**config.mk**
```make
export PLATFORM = asap7
export DESIGN_NAME = uart_mmio_ctrl_flat
export DESIGN_NICKNAME = d
export VERILOG_FILES = /design/src/rtl/uart_pkg.sv /design/src/rtl/uart_mmio_ctrl_if.sv /design/src/rtl/uart_tx_fifo.sv /design/src/rtl/uart_mmio_ctrl.sv /design/src/flat_wrapper.sv
export SDC_FILE = /design/constraint.sdc
export NUM_CORES = 1
export LEC_CHECK = 0
export BUFFER_PORTS_ARGS = -buffer_cell BUFx4_ASAP7_75t_R
export CELL_PAD_IN_SITES_DETAIL_PLACEMENT = 0
export CELL_PAD_IN_SITES_GLOBAL_PLACEMENT = 1
export CORE_AREA = 1 1 12 12.2
export CORNER = TC
export CTS_BUF_LIST = BUFx8_ASAP7_75t_R
export CTS_CLUSTER_DIAMETER = 5
export DETAILED_ROUTE_END_ITERATION = 8
export DIE_AREA = 0 0 13 13.2
export GPL_TIMING_DRIVEN = 0
export PLACE_DENSITY = 0.83
export SYNTH_ARGS = -nofsm -noshare
export SYNTH_HDL_FRONTEND = slang
export SYNTH_SLANG_ARGS = --single-unit
```
**constraint.sdc**
```tcl
# times in ps, capacitances in fF
create_clock -name clk -period 440 [get_ports clk]
set_input_delay 44 -clock clk [delete_from_list [all_inputs] [get_ports clk]]
set_output_delay 44 -clock clk [all_outputs]
set_load 2 [all_outputs]
```
**src/rtl/uart_pkg.sv**
```systemverilog
// Shared constants for the memory-mapped UART controller: register addresses,
// CON register bit positions and the TX state encoding.
package uart_pkg;
   localparam logic [31:0] ADDR_TXD = 32'h4000_0018;
   localparam logic [31:0] ADDR_RXD = 32'h4000_001C;
   localparam logic [31:0] ADDR_CON = 32'h4000_0020;

   localparam int CON_TX_EMPTY  = 0;
   localparam int CON_TX_FULL   = 1;
   localparam int CON_RX_VALID  = 2;
   localparam int CON_TX_OVF    = 3;
   localparam int CON_RX_OVR    = 4;
   localparam int CON_TX_ACTIVE = 5;
   localparam int CON_RX_IRQ_EN = 6;
   localparam int CON_TX_IRQ_EN = 7;

   typedef enum logic [1:0] {
      TX_IDLE    = 2'd0,
      TX_START   = 2'd1,
      TX_WAIT_HI = 2'd2,
      TX_WAIT_LO = 2'd3
   } tx_state_e;
endpackage

```
**src/rtl/uart_mmio_ctrl_if.sv**
```systemverilog
// CPU data-bus view of the UART controller: address, store data, strobes and
// the combinational load data returned by the block.
interface uart_mmio_ctrl_if;
   logic [31:0] addr;
   logic [31:0] wdata;
   logic [31:0] rdata;
   logic        mem_write;
   logic        mem_read;

   modport master (output addr, wdata, mem_write, mem_read, input rdata);
   modport slave  (input addr, wdata, mem_write, mem_read, output rdata);
endinterface

```
**src/rtl/uart_tx_fifo.sv**
```systemverilog
// Synchronous FIFO for outgoing bytes. A push into a full FIFO is still
// accepted when a pop happens in the same cycle.
module uart_tx_fifo #(
   parameter int DEPTH = 4,
   parameter int WIDTH = 8,
   localparam int PW = $clog2(DEPTH),
   localparam int CW = PW + 1
) (
   input  logic             clk,
   input  logic             reset,
   input  logic             push,
   input  logic             pop,
   input  logic [WIDTH-1:0] wdata,
   output logic [WIDTH-1:0] rdata,
   output logic             full,
   output logic             empty,
   output logic [CW-1:0]    count
);
   logic [WIDTH-1:0] mem_q [DEPTH];
   logic [WIDTH-1:0] mem_d [DEPTH];
   logic [PW-1:0]    wr_ptr_q, wr_ptr_d, rd_ptr_q, rd_ptr_d;
   logic [CW-1:0]    count_q, count_d;
   logic             push_ok, pop_ok;

   assign full    = (count_q == CW'(DEPTH));
   assign empty   = (count_q == '0);
   assign count   = count_q;
   assign rdata   = mem_q[rd_ptr_q];
   assign pop_ok  = pop & ~empty;
   assign push_ok = push & (~full | pop_ok);

   always_comb begin
      mem_d    = mem_q;
      wr_ptr_d = wr_ptr_q;
      rd_ptr_d = rd_ptr_q;
      count_d  = count_q;
      if (push_ok) begin
         mem_d[wr_ptr_q] = wdata;
         wr_ptr_d        = wr_ptr_q + PW'(1);
      end
      if (pop_ok) rd_ptr_d = rd_ptr_q + PW'(1);
      unique case ({push_ok, pop_ok})
         2'b10:   count_d = count_q + CW'(1);
         2'b01:   count_d = count_q - CW'(1);
         default: count_d = count_q;
      endcase
   end

   // Storage carries no reset; the pointers and count define what is valid.
   always_ff @(posedge clk) begin
      mem_q <= mem_d;
   end

   always_ff @(posedge clk or posedge reset) begin
      if (reset) begin
         wr_ptr_q <= '0;
         rd_ptr_q <= '0;
         count_q  <= '0;
      end else begin
         wr_ptr_q <= wr_ptr_d;
         rd_ptr_q <= rd_ptr_d;
         count_q  <= count_d;
      end
   end
endmodule

```
**src/rtl/uart_mmio_ctrl.sv**
```systemverilog
// Memory-mapped UART controller: TXD/RXD/CON register decode, TX drain FSM
// with start/busy handshake to the sender, RX holding register and irq.
module uart_mmio_ctrl
   import uart_pkg::*;
#(
   parameter int FIFO_DEPTH = 4
) (
   input  logic                   clk,
   input  logic                   reset,
   uart_mmio_ctrl_if.slave        bus,
   output logic [7:0]             tx_data,
   output logic                   tx_start,
   input  logic                   tx_busy,
   input  logic [7:0]             rx_data,
   input  logic                   rx_done,
   output logic                   irq
);
   localparam int CW = $clog2(FIFO_DEPTH) + 1;

   tx_state_e   state_q, state_d;
   logic [7:0]  tx_data_q, tx_data_d, rx_buf_q, rx_buf_d, fifo_head, con_val;
   logic        tx_start_q, tx_start_d, irq_q, irq_d;
   logic        rx_valid_q, rx_valid_d, rx_ovr_q, rx_ovr_d, tx_ovf_q, tx_ovf_d;
   logic        rx_irq_en_q, rx_irq_en_d, tx_irq_en_q, tx_irq_en_d;
   logic        txd_wr, con_wr, rxd_rd, fifo_pop, fifo_full, fifo_empty, tx_active;
   logic [CW-1:0] fifo_count;
   logic [31:0] rdata_c;
   logic        unused_bits;

   assign txd_wr = bus.mem_write && (bus.addr == ADDR_TXD);
   assign con_wr = bus.mem_write && (bus.addr == ADDR_CON);
   assign rxd_rd = bus.mem_read  && (bus.addr == ADDR_RXD);
   assign unused_bits = ^{bus.wdata[31:8], bus.wdata[5], bus.wdata[2:0], fifo_count};

   uart_tx_fifo #(.DEPTH(FIFO_DEPTH), .WIDTH(8)) u_fifo (
      .clk   (clk),
      .reset (reset),
      .push  (txd_wr),
      .pop   (fifo_pop),
      .wdata (bus.wdata[7:0]),
      .rdata (fifo_head),
      .full  (fifo_full),
      .empty (fifo_empty),
      .count (fifo_count)
   );

   assign tx_active = (state_q != TX_IDLE);
   assign tx_data   = tx_data_q;
   assign tx_start  = tx_start_q;
   assign irq       = irq_q;

   always_comb begin
      state_d    = state_q;
      fifo_pop   = 1'b0;
      tx_start_d = 1'b0;
      tx_data_d  = tx_data_q;
      unique case (state_q)
         TX_IDLE: begin
            if (!fifo_empty && !tx_busy) begin
               state_d    = TX_START;
               fifo_pop   = 1'b1;
               tx_data_d  = fifo_head;
               tx_start_d = 1'b1;
            end
         end
         TX_START:   state_d = TX_WAIT_HI;
         TX_WAIT_HI: if (tx_busy)  state_d = TX_WAIT_LO;
         TX_WAIT_LO: if (!tx_busy) state_d = TX_IDLE;
         default:    state_d = TX_IDLE;
      endcase
   end

   // Sticky flags: a set event in the same cycle as a write-1-to-clear wins.
   always_comb begin
      rx_buf_d    = rx_done ? rx_data : rx_buf_q;
      rx_valid_d  = rx_done | (rx_valid_q & ~rxd_rd);
      rx_ovr_d    = (rx_done & rx_valid_q & ~rxd_rd)
                  | (rx_ovr_q & ~(con_wr & bus.wdata[CON_RX_OVR]));
      tx_ovf_d    = (txd_wr & fifo_full & ~fifo_pop)
                  | (tx_ovf_q & ~(con_wr & bus.wdata[CON_TX_OVF]));
      rx_irq_en_d = con_wr ? bus.wdata[CON_RX_IRQ_EN] : rx_irq_en_q;
      tx_irq_en_d = con_wr ? bus.wdata[CON_TX_IRQ_EN] : tx_irq_en_q;
      irq_d       = (rx_irq_en_q & rx_valid_q) | (tx_irq_en_q & fifo_empty & ~tx_active);
   end

   always_comb begin
      con_val                = '0;
      con_val[CON_TX_EMPTY]  = fifo_empty;
      con_val[CON_TX_FULL]   = fifo_full;
      con_val[CON_RX_VALID]  = rx_valid_q;
      con_val[CON_TX_OVF]    = tx_ovf_q;
      con_val[CON_RX_OVR]    = rx_ovr_q;
      con_val[CON_TX_ACTIVE] = tx_active;
      con_val[CON_RX_IRQ_EN] = rx_irq_en_q;
      con_val[CON_TX_IRQ_EN] = tx_irq_en_q;
      rdata_c = '0;
      if (bus.mem_read) begin
         if (bus.addr == ADDR_RXD)      rdata_c = {24'b0, rx_buf_q};
         else if (bus.addr == ADDR_CON) rdata_c = {24'b0, con_val};
      end
   end

   assign bus.rdata = rdata_c;

   always_ff @(posedge clk or posedge reset) begin
      if (reset) begin
         state_q     <= TX_IDLE;
         tx_data_q   <= 8'h00;
         tx_start_q  <= 1'b0;
         irq_q       <= 1'b0;
         rx_buf_q    <= 8'h00;
         rx_valid_q  <= 1'b0;
         rx_ovr_q    <= 1'b0;
         tx_ovf_q    <= 1'b0;
         rx_irq_en_q <= 1'b0;
         tx_irq_en_q <= 1'b0;
      end else begin
         state_q     <= state_d;
         tx_data_q   <= tx_data_d;
         tx_start_q  <= tx_start_d;
         irq_q       <= irq_d;
         rx_buf_q    <= rx_buf_d;
         rx_valid_q  <= rx_valid_d;
         rx_ovr_q    <= rx_ovr_d;
         tx_ovf_q    <= tx_ovf_d;
         rx_irq_en_q <= rx_irq_en_d;
         tx_irq_en_q <= tx_irq_en_d;
      end
   end
endmodule

```
**src/flat_wrapper.sv**
```systemverilog
// flat-port wrapper written by rule: the top's interface ports become plain ports
module uart_mmio_ctrl_flat import uart_pkg::*;
#(
   parameter int FIFO_DEPTH = 4
)
  (clk, reset, tx_data, tx_start, tx_busy, rx_data, rx_done, irq, bus_addr, bus_wdata, bus_mem_write, bus_mem_read, bus_rdata);
  uart_mmio_ctrl_if bus_i ();
  input  logic clk;
  input  logic reset;
  output logic [7:0] tx_data;
  output logic tx_start;
  input  logic tx_busy;
  input  logic [7:0] rx_data;
  input  logic rx_done;
  output logic irq;
  input wire logic [$bits(bus_i.addr)-1:0] bus_addr;
  input wire logic [$bits(bus_i.wdata)-1:0] bus_wdata;
  input wire logic [$bits(bus_i.mem_write)-1:0] bus_mem_write;
  input wire logic [$bits(bus_i.mem_read)-1:0] bus_mem_read;
  output wire logic [$bits(bus_i.rdata)-1:0] bus_rdata;
  assign bus_i.addr = bus_addr;
  assign bus_i.wdata = bus_wdata;
  assign bus_i.mem_write = bus_mem_write;
  assign bus_i.mem_read = bus_mem_read;
  assign bus_rdata = bus_i.rdata;
  uart_mmio_ctrl #(.FIFO_DEPTH(FIFO_DEPTH)) u_core (.clk(clk), .reset(reset), .bus(bus_i), .tx_data(tx_data), .tx_start(tx_start), .tx_busy(tx_busy), .rx_data(rx_data), .rx_done(rx_done), .irq(irq));
endmodule
```
==> flow_summary.yaml, run 1 <==
floorplan:
  core_area_um2: 121
  fp.dieH_um: 13.2
  die_w_um: 13
  placementRows: 41
  dieArea_um2: 172
  pin_count: 120
  start_util: 0.398
synth:
  synth_simple_gate_area_frac: 0.220
  yosysMostFrequentCell: "NAND2x1"
  postSynthCellCount: 353
  synthXorXnorAreaFrac: 0.0133
  syn_avg_cell_area_um2: 0.137
  synthTopCellsByArea: "DFFASRHQNx1 25%, DFFHQNx1 19%, NAND2x1 9.6%"
  ys_ff_latch: 64
  synthAdderAreaFrac: 0
  synth_top_cell_by_area: "DFFASRHQNx1"
  synthDistinctLibCells: 33
  ys.flop_type: "DFFHQNx1"
  ys_seq_area_frac: 0.445
  synth_common_cells: "53 x NAND2x1, 44 x OA21x2, 38 x BUFx2, 33 x INVx1"
  synth_compound_area_frac: 0.212
  synth_warnings: 1
  syn_area_um2: 48.3
  synth_comb_area_leader: "simple AND/OR/NAND/NOR gates"
  synth_top_area_share: 0.251
  async_flop_share: 0.500
clock_tree:
  cts-root-buf: "BUFx8"
  cts_buffer_depth: 2
  ctsHoldBuffers: 0
  insertion_delay_ps: 52
  cts_setup_buffers: 0
  clk_pin_slew_worst_paths_ps: 15
  post_cts_resized: 0
  cts_tree: "built"
  htreeDepth: 3
  cts_buffers: 9
  clkSinkCount: 64
setup_path:
  critical_path.slowest_cell: "OR4x1"
  start_kind: "primary input"
  crit_type: "primary input to output pin"
  cp_top_family: "simple AND/OR/NAND/NOR gates"
  crit_buf_inv: 4
  startpoint: "bus_addr[28]"
  cp_data_required_time_ps: 396
  r2r_end: "u_core.u_fifo.mem_q[22]"
  rrSetupSlack_ps: 91
  path_max_fanout: 10
  cp-end-kind: "output pin"
  worstReg2RegStart: "u_core.u_fifo.count[0]"
  crit_cells: 9
  cpPeakStageDelay_ps: 38
  arrival_ps: 321
  path_cells: "BUFx4, OR4x1, OR4x1, BUFx2, OR2x2, OR3x1, BUFx2, OAI22x1, BUFx4"
  cp-endpoint: "bus_rdata[1]"
  rr_worst_depth: 8
placement:
  portBuffers: 71
  place_ws_ps: 75.8
  gp_congestion: 0.545
  placed_area_um2: 60.3
  dp_hpwl_um: 754
drt:
  drtIter0Drc: 103
  vias: 3548
  drt-m2-wl_um: 398
  drc: 0
  ant_nets: 0
  dr.pass1.iters: 4
  wl_m3_um: 433
  wl_per_cell_um: 1.72
  routed_via_density: 6.16
  dr_wl_m4_um: 109
  wirelength_um: 989
sta:
  finalCriticalPeriod_ps: 365
  layout_setup_ws_ps: 74.8
  setup_tns_ps: 0
  slew_headroom: 0.159
  report.final.slew_viol_count: 0
  worst_pin_slew_ps: 269
  setup_viol: 0
  min_period_over_period: 0.830
  hold_violations: 0
  fmax_mhz: 2740
  clock_skew_ps: 3.08
  rsz0062_at_grt: "no"
global_route:
  grt-ovfl-total: 0
  grt_pass1_wl_mm: 1.64
  grt_usage: 0.0738
  grt_pass1_vias: 3420
  grt_max_degree: 33
final_layout:
  drive_gt1_frac: 0.419
  stdcell_area_um2: 62.4
  final_util: 0.514
  antennaDiodeCount: 0
  syn2layout_area_growth_pct: 29.3
  nets: 567
pwr:
  p_leak_uw: 0.0581
  power_density_nw_per_um2: 7660
  ir_drop_mv: 4.35
  p_total_uw: 478
hold_path:
  hold_path.class: "primary input to flip-flop"
status:
  outcome: "finished clean"
job:
  maxCapViolCount: 0
-- cells in the final DEF, fill, tap and decap left out, types with 8 or more instances in the layout --
master       instances
TIELOx1             24
OR3x1                8
BUFx8               10
OAI21x1             11
NAND2x1             53
OR4x1                9
AO221x1              8
INVx1               35
OAI22x1              8
DFFASRHQNx1         32
BUFx2               38
OA21x2              44
AND2x2              13
TIEHIx1             32
DFFHQNx1            32
BUFx4               71
-- area by class of cell --
cell class | count | area, um2
clock inverters | 6 | 0.379
tie cells | 56 | 2.45
flip-flops and latches | 64 | 21.5
inverters | 34 | 1.50
plain buffers | 46 | 3.73
clock buffers | 10 | 1.75
repair buffers | 71 | 7.25
well taps | 82 | 2.39
multi-input cells | 207 | 21.5
fillers | 623 | 58.9
-- where the power goes --
part / leakage [uW] / total (uW) / switching (uW) / internal (uW)
clock: 0.00275 / 147 / 65.9 / 81.1
combinational: 0.0427 / 132 / 70.8 / 61.1
sequential: 0.0126 / 199 / 10.3 / 189
total: 0.0581 / 478 / 147 / 331
-- sequential cells by signal, indices dropped and copies added, names as in the netlist, 2 cells and up --
name / flops
u_core.u_fifo.mem_q: 32
u_core.rx_buf_q: 8
u_core.tx_data: 8
u_core.u_fifo.count: 3
u_core.state_q: 2
u_core.u_fifo.rd_ptr_q: 2
u_core.u_fifo.wr_ptr_q: 2
-- worst min path at each step --
stage	start	to	slack (ps)	cells past startpoint
after floorplan	tx_busy	u_core.state_q[0]	49	2
after global placement	u_core.state_q[1]	u_core.state_q[0]	62	1
after detailed placement	u_core.state_q[1]	u_core.state_q[0]	63	1
after CTS	rx_done	u_core.rx_valid_q	18	2
after global routing	rx_done	u_core.rx_valid_q	18	2
final	rx_done	u_core.rx_valid_q	19	2
-- cells by family after synthesis --
| kind of cell | Yosys count |
|---|---|
| AOI/OAI and AO/OA | 90 |
| other | 2 |
| xor gates and xnor gates | 4 |
| buffers and inverters | 80 |
| and+or+nand+nor | 113 |
| DFF | 64 |
-- routing by layer --
| metal | part of all wire | GRT usage | vias up |
|---|---|---|---|
| M1 | - | - | 1392 |
| M2 | 0.40 | 0.176 | 1890 |
| M3 | 0.44 | 0.128 | 209 |
| M4 | 0.11 | 0.0356 | 57 |
| M5 | 0.049 | 0.0292 | 0 |
| M6 | 0 | 0 | 0 |
| M7 | 0 | 0 | - |
-- metrics by stage --
step	hold WS (ps)	cells
global route	17.7	576
detailed placement	62.9	560
floorplan	48.6	407
global placement	61.7	560
CTS	18.4	576
finish	19.0	576
-- worst register-to-register path, stage by stage (launching register included) --
cell and delay (ps):
DFFASRHQNx1 80, AND2x2 36, OA211x2 36, BUFx2 29
OR5x2 58, BUFx3 29, BUFx4f 32, NAND2x1 15
OA21x2 23
Power figures use the tool's default switching activity.
==> run 2: changes to the inputs <==
--- a/config.mk
+++ b/config.mk
@@ -5,15 +5,16 @@
 export SDC_FILE = /design/constraint.sdc
 export NUM_CORES = 1
 export LEC_CHECK = 0
+export ABC_AREA = 1
 export BUFFER_PORTS_ARGS = -buffer_cell BUFx4_ASAP7_75t_R
 export CELL_PAD_IN_SITES_DETAIL_PLACEMENT = 0
 export CELL_PAD_IN_SITES_GLOBAL_PLACEMENT = 1
-export CORE_AREA = 1 1 12 12.2
+export CORE_AREA = 1 1 12.5 12.7
 export CORNER = TC
 export CTS_BUF_LIST = BUFx8_ASAP7_75t_R
 export CTS_CLUSTER_DIAMETER = 5
 export DETAILED_ROUTE_END_ITERATION = 8
-export DIE_AREA = 0 0 13 13.2
+export DIE_AREA = 0 0 13.5 13.7
 export GPL_TIMING_DRIVEN = 0
 export PLACE_DENSITY = 0.83
 export SYNTH_ARGS = -nofsm -noshare
==> constraint.sdc (replaced) <==
# times in ps, capacitances in fF
create_clock -name clk -period 345 [get_ports clk]
set_input_delay 34.5 -clock clk [delete_from_list [all_inputs] [get_ports clk]]
set_output_delay 34.5 -clock clk [all_outputs]
set_load 2 [all_outputs]
==> run 2 against run 1 <==
- register-to-register slack worse by 69 ps
- first-iteration DRC count down 55%
- cell area up 8.8%
- global-route usage down 0.25 points
==> flow_summary.yaml, run 2 <==
setup_path:
  cp-end-kind: "output pin"
  start_kind: "primary input"
  worstReg2RegStart: "u_core.state_q[1]"
  rr_worst_depth: 10
  rrSetupSlack_ps: 22
  arrival_ps: 292
  cp_data_required_time_ps: 311
  crit_type: "primary input to output pin"
  path_max_fanout: 10
  r2r_end: "u_core.u_fifo.mem_q[6]"
final_layout:
  instances_no_fill: 642
  n_fill_cell: 735
  stdcell_area_um2: 67.9
  final_util: 0.511
  largest_reg_flops: 32
  nets: 629
  drive_gt1_frac: 0.311
  final_common_cell: "BUFx4"
  syn2layout_area_growth_pct: 26.0
  layout_common_cells: "69 x BUFx4, 62 x AO21x1, 54 x INVx1"
  antennaDiodeCount: 0
  top_register: "u_core.u_fifo.mem_q"
floorplan:
  dieArea_um2: 185
  placementRows: 43
  start_util: 0.405
  fp.dieH_um: 13.7
  core_area_um2: 133
  pin_count: 120
  die_w_um: 13.5
hold_path:
  hold-path-cell-count: 2
  hold_path.class: "primary input to flip-flop"
  holdPathEnd: "u_core.rx_buf_q[6]"
  worstHoldStart: "rx_data[6]"
drt:
  routed_via_density: 5.83
  drtIter0Drc: 46
  wirelength_mm: 1.04
  ant_nets: 0
  wl_per_cell_um: 1.63
  dr.pass1.iters: 4
  drc: 0
  vias: 3744
pwr:
  clockPowerShare: 0.256
  combPwrFrac: 0.360
  p_switching_uw: 241
  p_int_uw: 474
  p_leak_uw: 0.0576
  ir_drop_mv: 2.76
  power_density_nw_per_um2: 10500
  sw_frac_of_total: 0.337
  power_frac_seq: 0.384
sta:
  hold_violations: 0
  hold_ws_ps: 8.92
  setup_viol: 0
  finalCriticalPeriod_ps: 327
  worst_pin_slew_ps: 277
  setup_tns_ps: 0
  rsz0062_at_grt: "no"
  fmax_mhz: 3060
  min_period_over_period: 0.947
  slew_headroom: 0.135
  clock_skew_ps: 3.39
  report.final.slew_viol_count: 0
clock_tree:
  clkSinkCount: 64
  htreeDepth: 3
  ctsHoldBuffers: 0
  cts_tree: "built"
  clk_pin_slew_worst_paths_ps: 15
  cts_setup_buffers: 0
  cts-root-buf: "BUFx8"
  cts_buffers: 9
  insertion_delay_ps: 53
  post_cts_resized: 0
  cts_buffer_depth: 2
global_route:
  grt-ovfl-total: 0
  grt_pass1_wl_mm: 1.70
  grt_usage: 0.0713
  grt_max_degree: 33
  grt_pass1_vias: 3770
synth:
  ys_ff_latch: 64
  ys_seq_area_frac: 0.398
  synthDistinctLibCells: 32
  synthTopCellsByArea: "DFFASRHQNx1 23%, DFFHQNx1 17%, AO21x1 10%"
  syn_area_um2: 53.9
  synth_top_cell_by_area: "DFFASRHQNx1"
  async_flop_share: 0.500
  ys.flop_type: "DFFHQNx1"
  syn_avg_cell_area_um2: 0.129
  postSynthCellCount: 417
  synth_common_cells: "62 x AO21x1, 51 x INVx1, 47 x NOR2x1, 40 x OAI21x1, 38 x BUFx2"
  synth_top_area_share: 0.225
  yosysMostFrequentCell: "AO21x1"
  synth_warnings: 1
status:
  outcome: "finished clean"
placement:
  placed_area_um2: 65.8
  dp.cells: 626
  dp_hpwl_um: 807
  gp_congestion: 0.529
  portBuffers: 69
job:
  maxCapViolCount: 0
run 2: cell types whose count changed after synthesis, sizes merged, moves of 23 or more:
cell | previous run | this run
INV | 34 | 57
OA21 | 44 | 2
NOR2 | 2 | 62
OAI21 | 11 | 40
AO21 | 6 | 62
run 2: power groups by stage:
stage	clock (uW)	sequential, uW	combinational, uW
finish	183	275	257
global route	192	277	272
CTS	185	275	259
detailed placement	0	280	258
global placement	0	280	257
floorplan	0	276	195
run 2: through the flow:
stage	total power, uW	setup slack [ps]
after floorplan	471	46.5
after global placement	536	20.2
after detailed placement	539	17.4
after CTS	719	17.2
after global routing	740	5.77
final	715	18.3
run 2: metal layers:
| layer | up-vias | GRT usage | wire length, um |
|---|---|---|---|
| M1 | 1520 | - | - |
| M2 | 1989 | 0.145 | 389 |
| M3 | 180 | 0.153 | 530 |
| M4 | 55 | 0.0248 | 83 |
| M5 | 0 | 0.0245 | 40 |
| M6 | 0 | 0 | 0 |
| M7 | - | 0 | 0 |
run 2: layout make-up:
| cell class | instances | area [um2] | share of cell area |
|---|---|---|---|
| clock inverters | 6 | 0.335 | 0.00494 |
| repair buffers | 69 | 7.04 | 0.104 |
| plain buffers | 42 | 3.32 | 0.0490 |
| multi-input cells | 252 | 26.4 | 0.389 |
| tie cells | 56 | 2.45 | 0.0361 |
| clock buffers | 10 | 1.75 | 0.0258 |
| well taps | 86 | 2.51 | 0.0369 |
| inverters | 57 | 2.58 | 0.0380 |
| flip-flops and latches | 64 | 21.5 | 0.316 |
run 2: how the worst max path moves through the flow:
| stage | start | endpoint | cells past startpoint |
|---|---|---|---|
| after detailed placement | bus_addr[30] | bus_rdata[6] | 13 |
| after CTS | bus_addr[30] | bus_rdata[6] | 13 |
| final | bus_addr[30] | bus_rdata[3] | 13 |
| after floorplan | u_core.state_q[1] | u_core.u_fifo.mem_q[6] | 10 |
| after global routing | bus_addr[30] | bus_rdata[4] | 13 |
| after global placement | bus_addr[30] | bus_rdata[3] | 13 |
run 2: cell families after synthesis:
logic type	count (synthesis)	share of synthesized area
other	2	0.00162
XOR/XNOR	5	0.0149
AND/OR/NAND/NOR	131	0.254
AO/OA/AOI/OAI	116	0.222
buffers and inverters	99	0.110
flip-flops	64	0.398
run 2: worst max-delay path: stages:
cell	delay, ps
BUFx4	23
INVx2	10
NOR2x2	13
NAND2x2	14
NOR2x2	13
NAND2x2	14
NOR2x2	19
NAND2x1	20
INVx1	26
BUFx4f	36
NAND2x1	15
AND3x1	26
BUFx4	25
==> run 3: changes to the inputs <==
--- a/config.mk
+++ b/config.mk
@@ -9,12 +9,12 @@
 export BUFFER_PORTS_ARGS = -buffer_cell BUFx4_ASAP7_75t_R
 export CELL_PAD_IN_SITES_DETAIL_PLACEMENT = 0
 export CELL_PAD_IN_SITES_GLOBAL_PLACEMENT = 1
-export CORE_AREA = 1 1 12.5 12.7
+export CORE_AREA = 1 1 9.7 16.3
 export CORNER = TC
 export CTS_BUF_LIST = BUFx8_ASAP7_75t_R
 export CTS_CLUSTER_DIAMETER = 5
 export DETAILED_ROUTE_END_ITERATION = 8
-export DIE_AREA = 0 0 13.5 13.7
+export DIE_AREA = 0 0 10.7 17.3
 export GPL_TIMING_DRIVEN = 0
 export PLACE_DENSITY = 0.83
 export SYNTH_ARGS = -nofsm -noshare
==> run 3 against run 2 <==
- clock skew fell by 0.69 ps
- critical path depth did not move
- combinational power barely moved
- clock power rose by 14%
- highest routed layer unchanged
- via count rose by 0.69%
- total power rose by 3.9%
- global-route usage rose by 0.40 points
- clock-buffer cell count rose by 3
- sequential share of layout area fell by 0.50 points
==> flow_summary.yaml, run 3 (synthesis gave the netlist of run 2 again) <==
status:
  outcome: "finished clean"
clock_tree:
  post_cts_resized: 0
  clkSinkCount: 64
  cts_buffers: 9
  cts_setup_buffers: 0
  cts-root-buf: "BUFx8"
  cts_buffer_depth: 2
  clk_pin_slew_worst_paths_ps: 14
  ctsHoldBuffers: 0
  cts_tree: "built"
  htreeDepth: 3
  insertion_delay_ps: 52
sta:
  report.final.slew_viol_count: 0
  clock_skew_ps: 2.70
  hold_violations: 0
  setup_tns_ps: 0
  finalCriticalPeriod_ps: 330
  setup_viol: 0
  rsz0062_at_grt: "no"
  worst_pin_slew_ps: 280
  fmax_mhz: 3030
  min_period_over_period: 0.955
  slew_headroom: 0.125
placement:
  portBuffers: 69
  placed_area_um2: 66.5
  dp_hpwl_um: 867
  gp_congestion: 0.557
  dp.cells: 652
global_route:
  grt_pass1_wl_mm: 1.75
  grt_pass1_vias: 3808
  grtUsagem4: 0.0236
  m2_usage: 0.139
  grt_usage: 0.0753
  grt_max_degree: 33
  grt.busiest_layer: "M3"
  grt-ovfl-total: 0
  m3_usage: 0.169
final_layout:
  top_register: "u_core.u_fifo.mem_q"
  final_common_cell: "BUFx4"
  nets: 629
  antennaDiodeCount: 0
  final_util: 0.528
  largest_reg_flops: 32
  stdcell_area_um2: 69.0
  drive_gt1_frac: 0.315
  layout_common_cells: "69 x BUFx4, 62 x AO21x1, 51 x INVx1"
  instances_no_fill: 667
  n_fill_cell: 716
  syn2layout_area_growth_pct: 28.0
floorplan:
  die_w_um: 10.7
  dieArea_um2: 185
  core_area_um2: 131
  placementRows: 56
  pin_count: 120
  start_util: 0.412
  fp.dieH_um: 17.3
setup_path:
  cp_data_required_time_ps: 311
  worstReg2RegStart: "u_core.state_q[1]"
  r2r_end: "u_core.u_fifo.mem_q[6]"
  critical-path-top-cell-by-count: "NOR2x2"
  critical_path.slowest_cell: "BUFx4f"
  path_max_fanout: 10
  crit_buf_inv: 5
  arrival_ps: 295
  start_kind: "primary input"
  path_cells: "BUFx4, INVx2, NOR2x2, NAND2x2, NOR2x2, NAND2x2, NOR2x2, NAND2x1, INVx1, BUFx4f, NAND2x1, AND3x1, BUFx4"
  cp_top_family: "simple AND/OR/NAND/NOR gates"
  rrSetupSlack_ps: 21
  crit_type: "primary input to output pin"
  cpPeakStageDelay_ps: 35
  cp-end-kind: "output pin"
  rr_worst_depth: 10
drt:
  vias: 3770
  wirelength_mm: 1.09
  dr.pass1.iters: 3
  drc: 0
  ant_nets: 0
  drtIter0Drc: 97
  routed_via_density: 5.65
  wl_per_cell_um: 1.64
hold_path:
  hold-path-cell-count: 2
  hold_path.class: "primary input to flip-flop"
  worstHoldStart: "rx_data[5]"
  holdPathEnd: "u_core.rx_buf_q[5]"
pwr:
  power_density_nw_per_um2: 10800
  p_leak_uw: 0.0582
  p_total_uw: 743
  ir_drop_mv: 3.03
job:
  maxCapViolCount: 0
## run 3: worst reg2reg max path, stage by stage (launching register included)
cell         delay (ps)
DFFASRHQNx1          81
NAND2x2              27
INVx2                17
NAND2x2              23
NAND2x2              18
NAND3x2              37
NOR2x2               24
NAND2x2              31
BUFx12f              33
NAND2x2              13
OAI21x1               8
## run 3: cell type report
cell class	count	area [um2]	area share
Buffer	42	3.32	0.0482
Clock buffer	13	2.27	0.0330
Clock inverter	2	0.146	0.00211
Inverter	57	2.58	0.0374
Multi-Input combinational cell	252	26.4	0.383
Sequential cell	64	21.5	0.311
Tap cell	112	3.27	0.0474
Tie cell	56	2.45	0.0355
Timing Repair Buffer	69	7.04	0.102
## run 3: how the worst max path moves through the flow
stage | start | to | slack (ps) | depth (start not counted)
finish | bus_addr[30] | bus_rdata[3] | 15 | 13
global route | bus_addr[30] | bus_rdata[0] | 5 | 13
CTS | bus_addr[30] | bus_rdata[3] | 16 | 13
detailed placement | bus_addr[30] | bus_rdata[3] | 16 | 13
global placement | bus_addr[30] | bus_rdata[0] | 17 | 13
floorplan | u_core.state_q[1] | u_core.u_fifo.mem_q[6] | 47 | 10
## run 3: metrics by stage
step           worst slack, ps  hold WS (ps)
4_1_cts                   15.7          8.21
5_1_grt                   5.33          6.86
2_1_floorplan             46.5          41.6
6_report                  15.4          8.98
3_3_place_gp              16.7          57.0
3_5_place_dp              16.1          58.4
## run 3: power by group
group	internal [uW]	switching (uW)
logic	125	135
clock network	129	79.1
registers	247	27.4
## run 3: routing by layer
layer	routed length [um]	vias to the layer above
M1	-	1519
M2	346	2005
M3	595	190
M4	92	56
M5	56	0
M6	0	0
M7	0	-
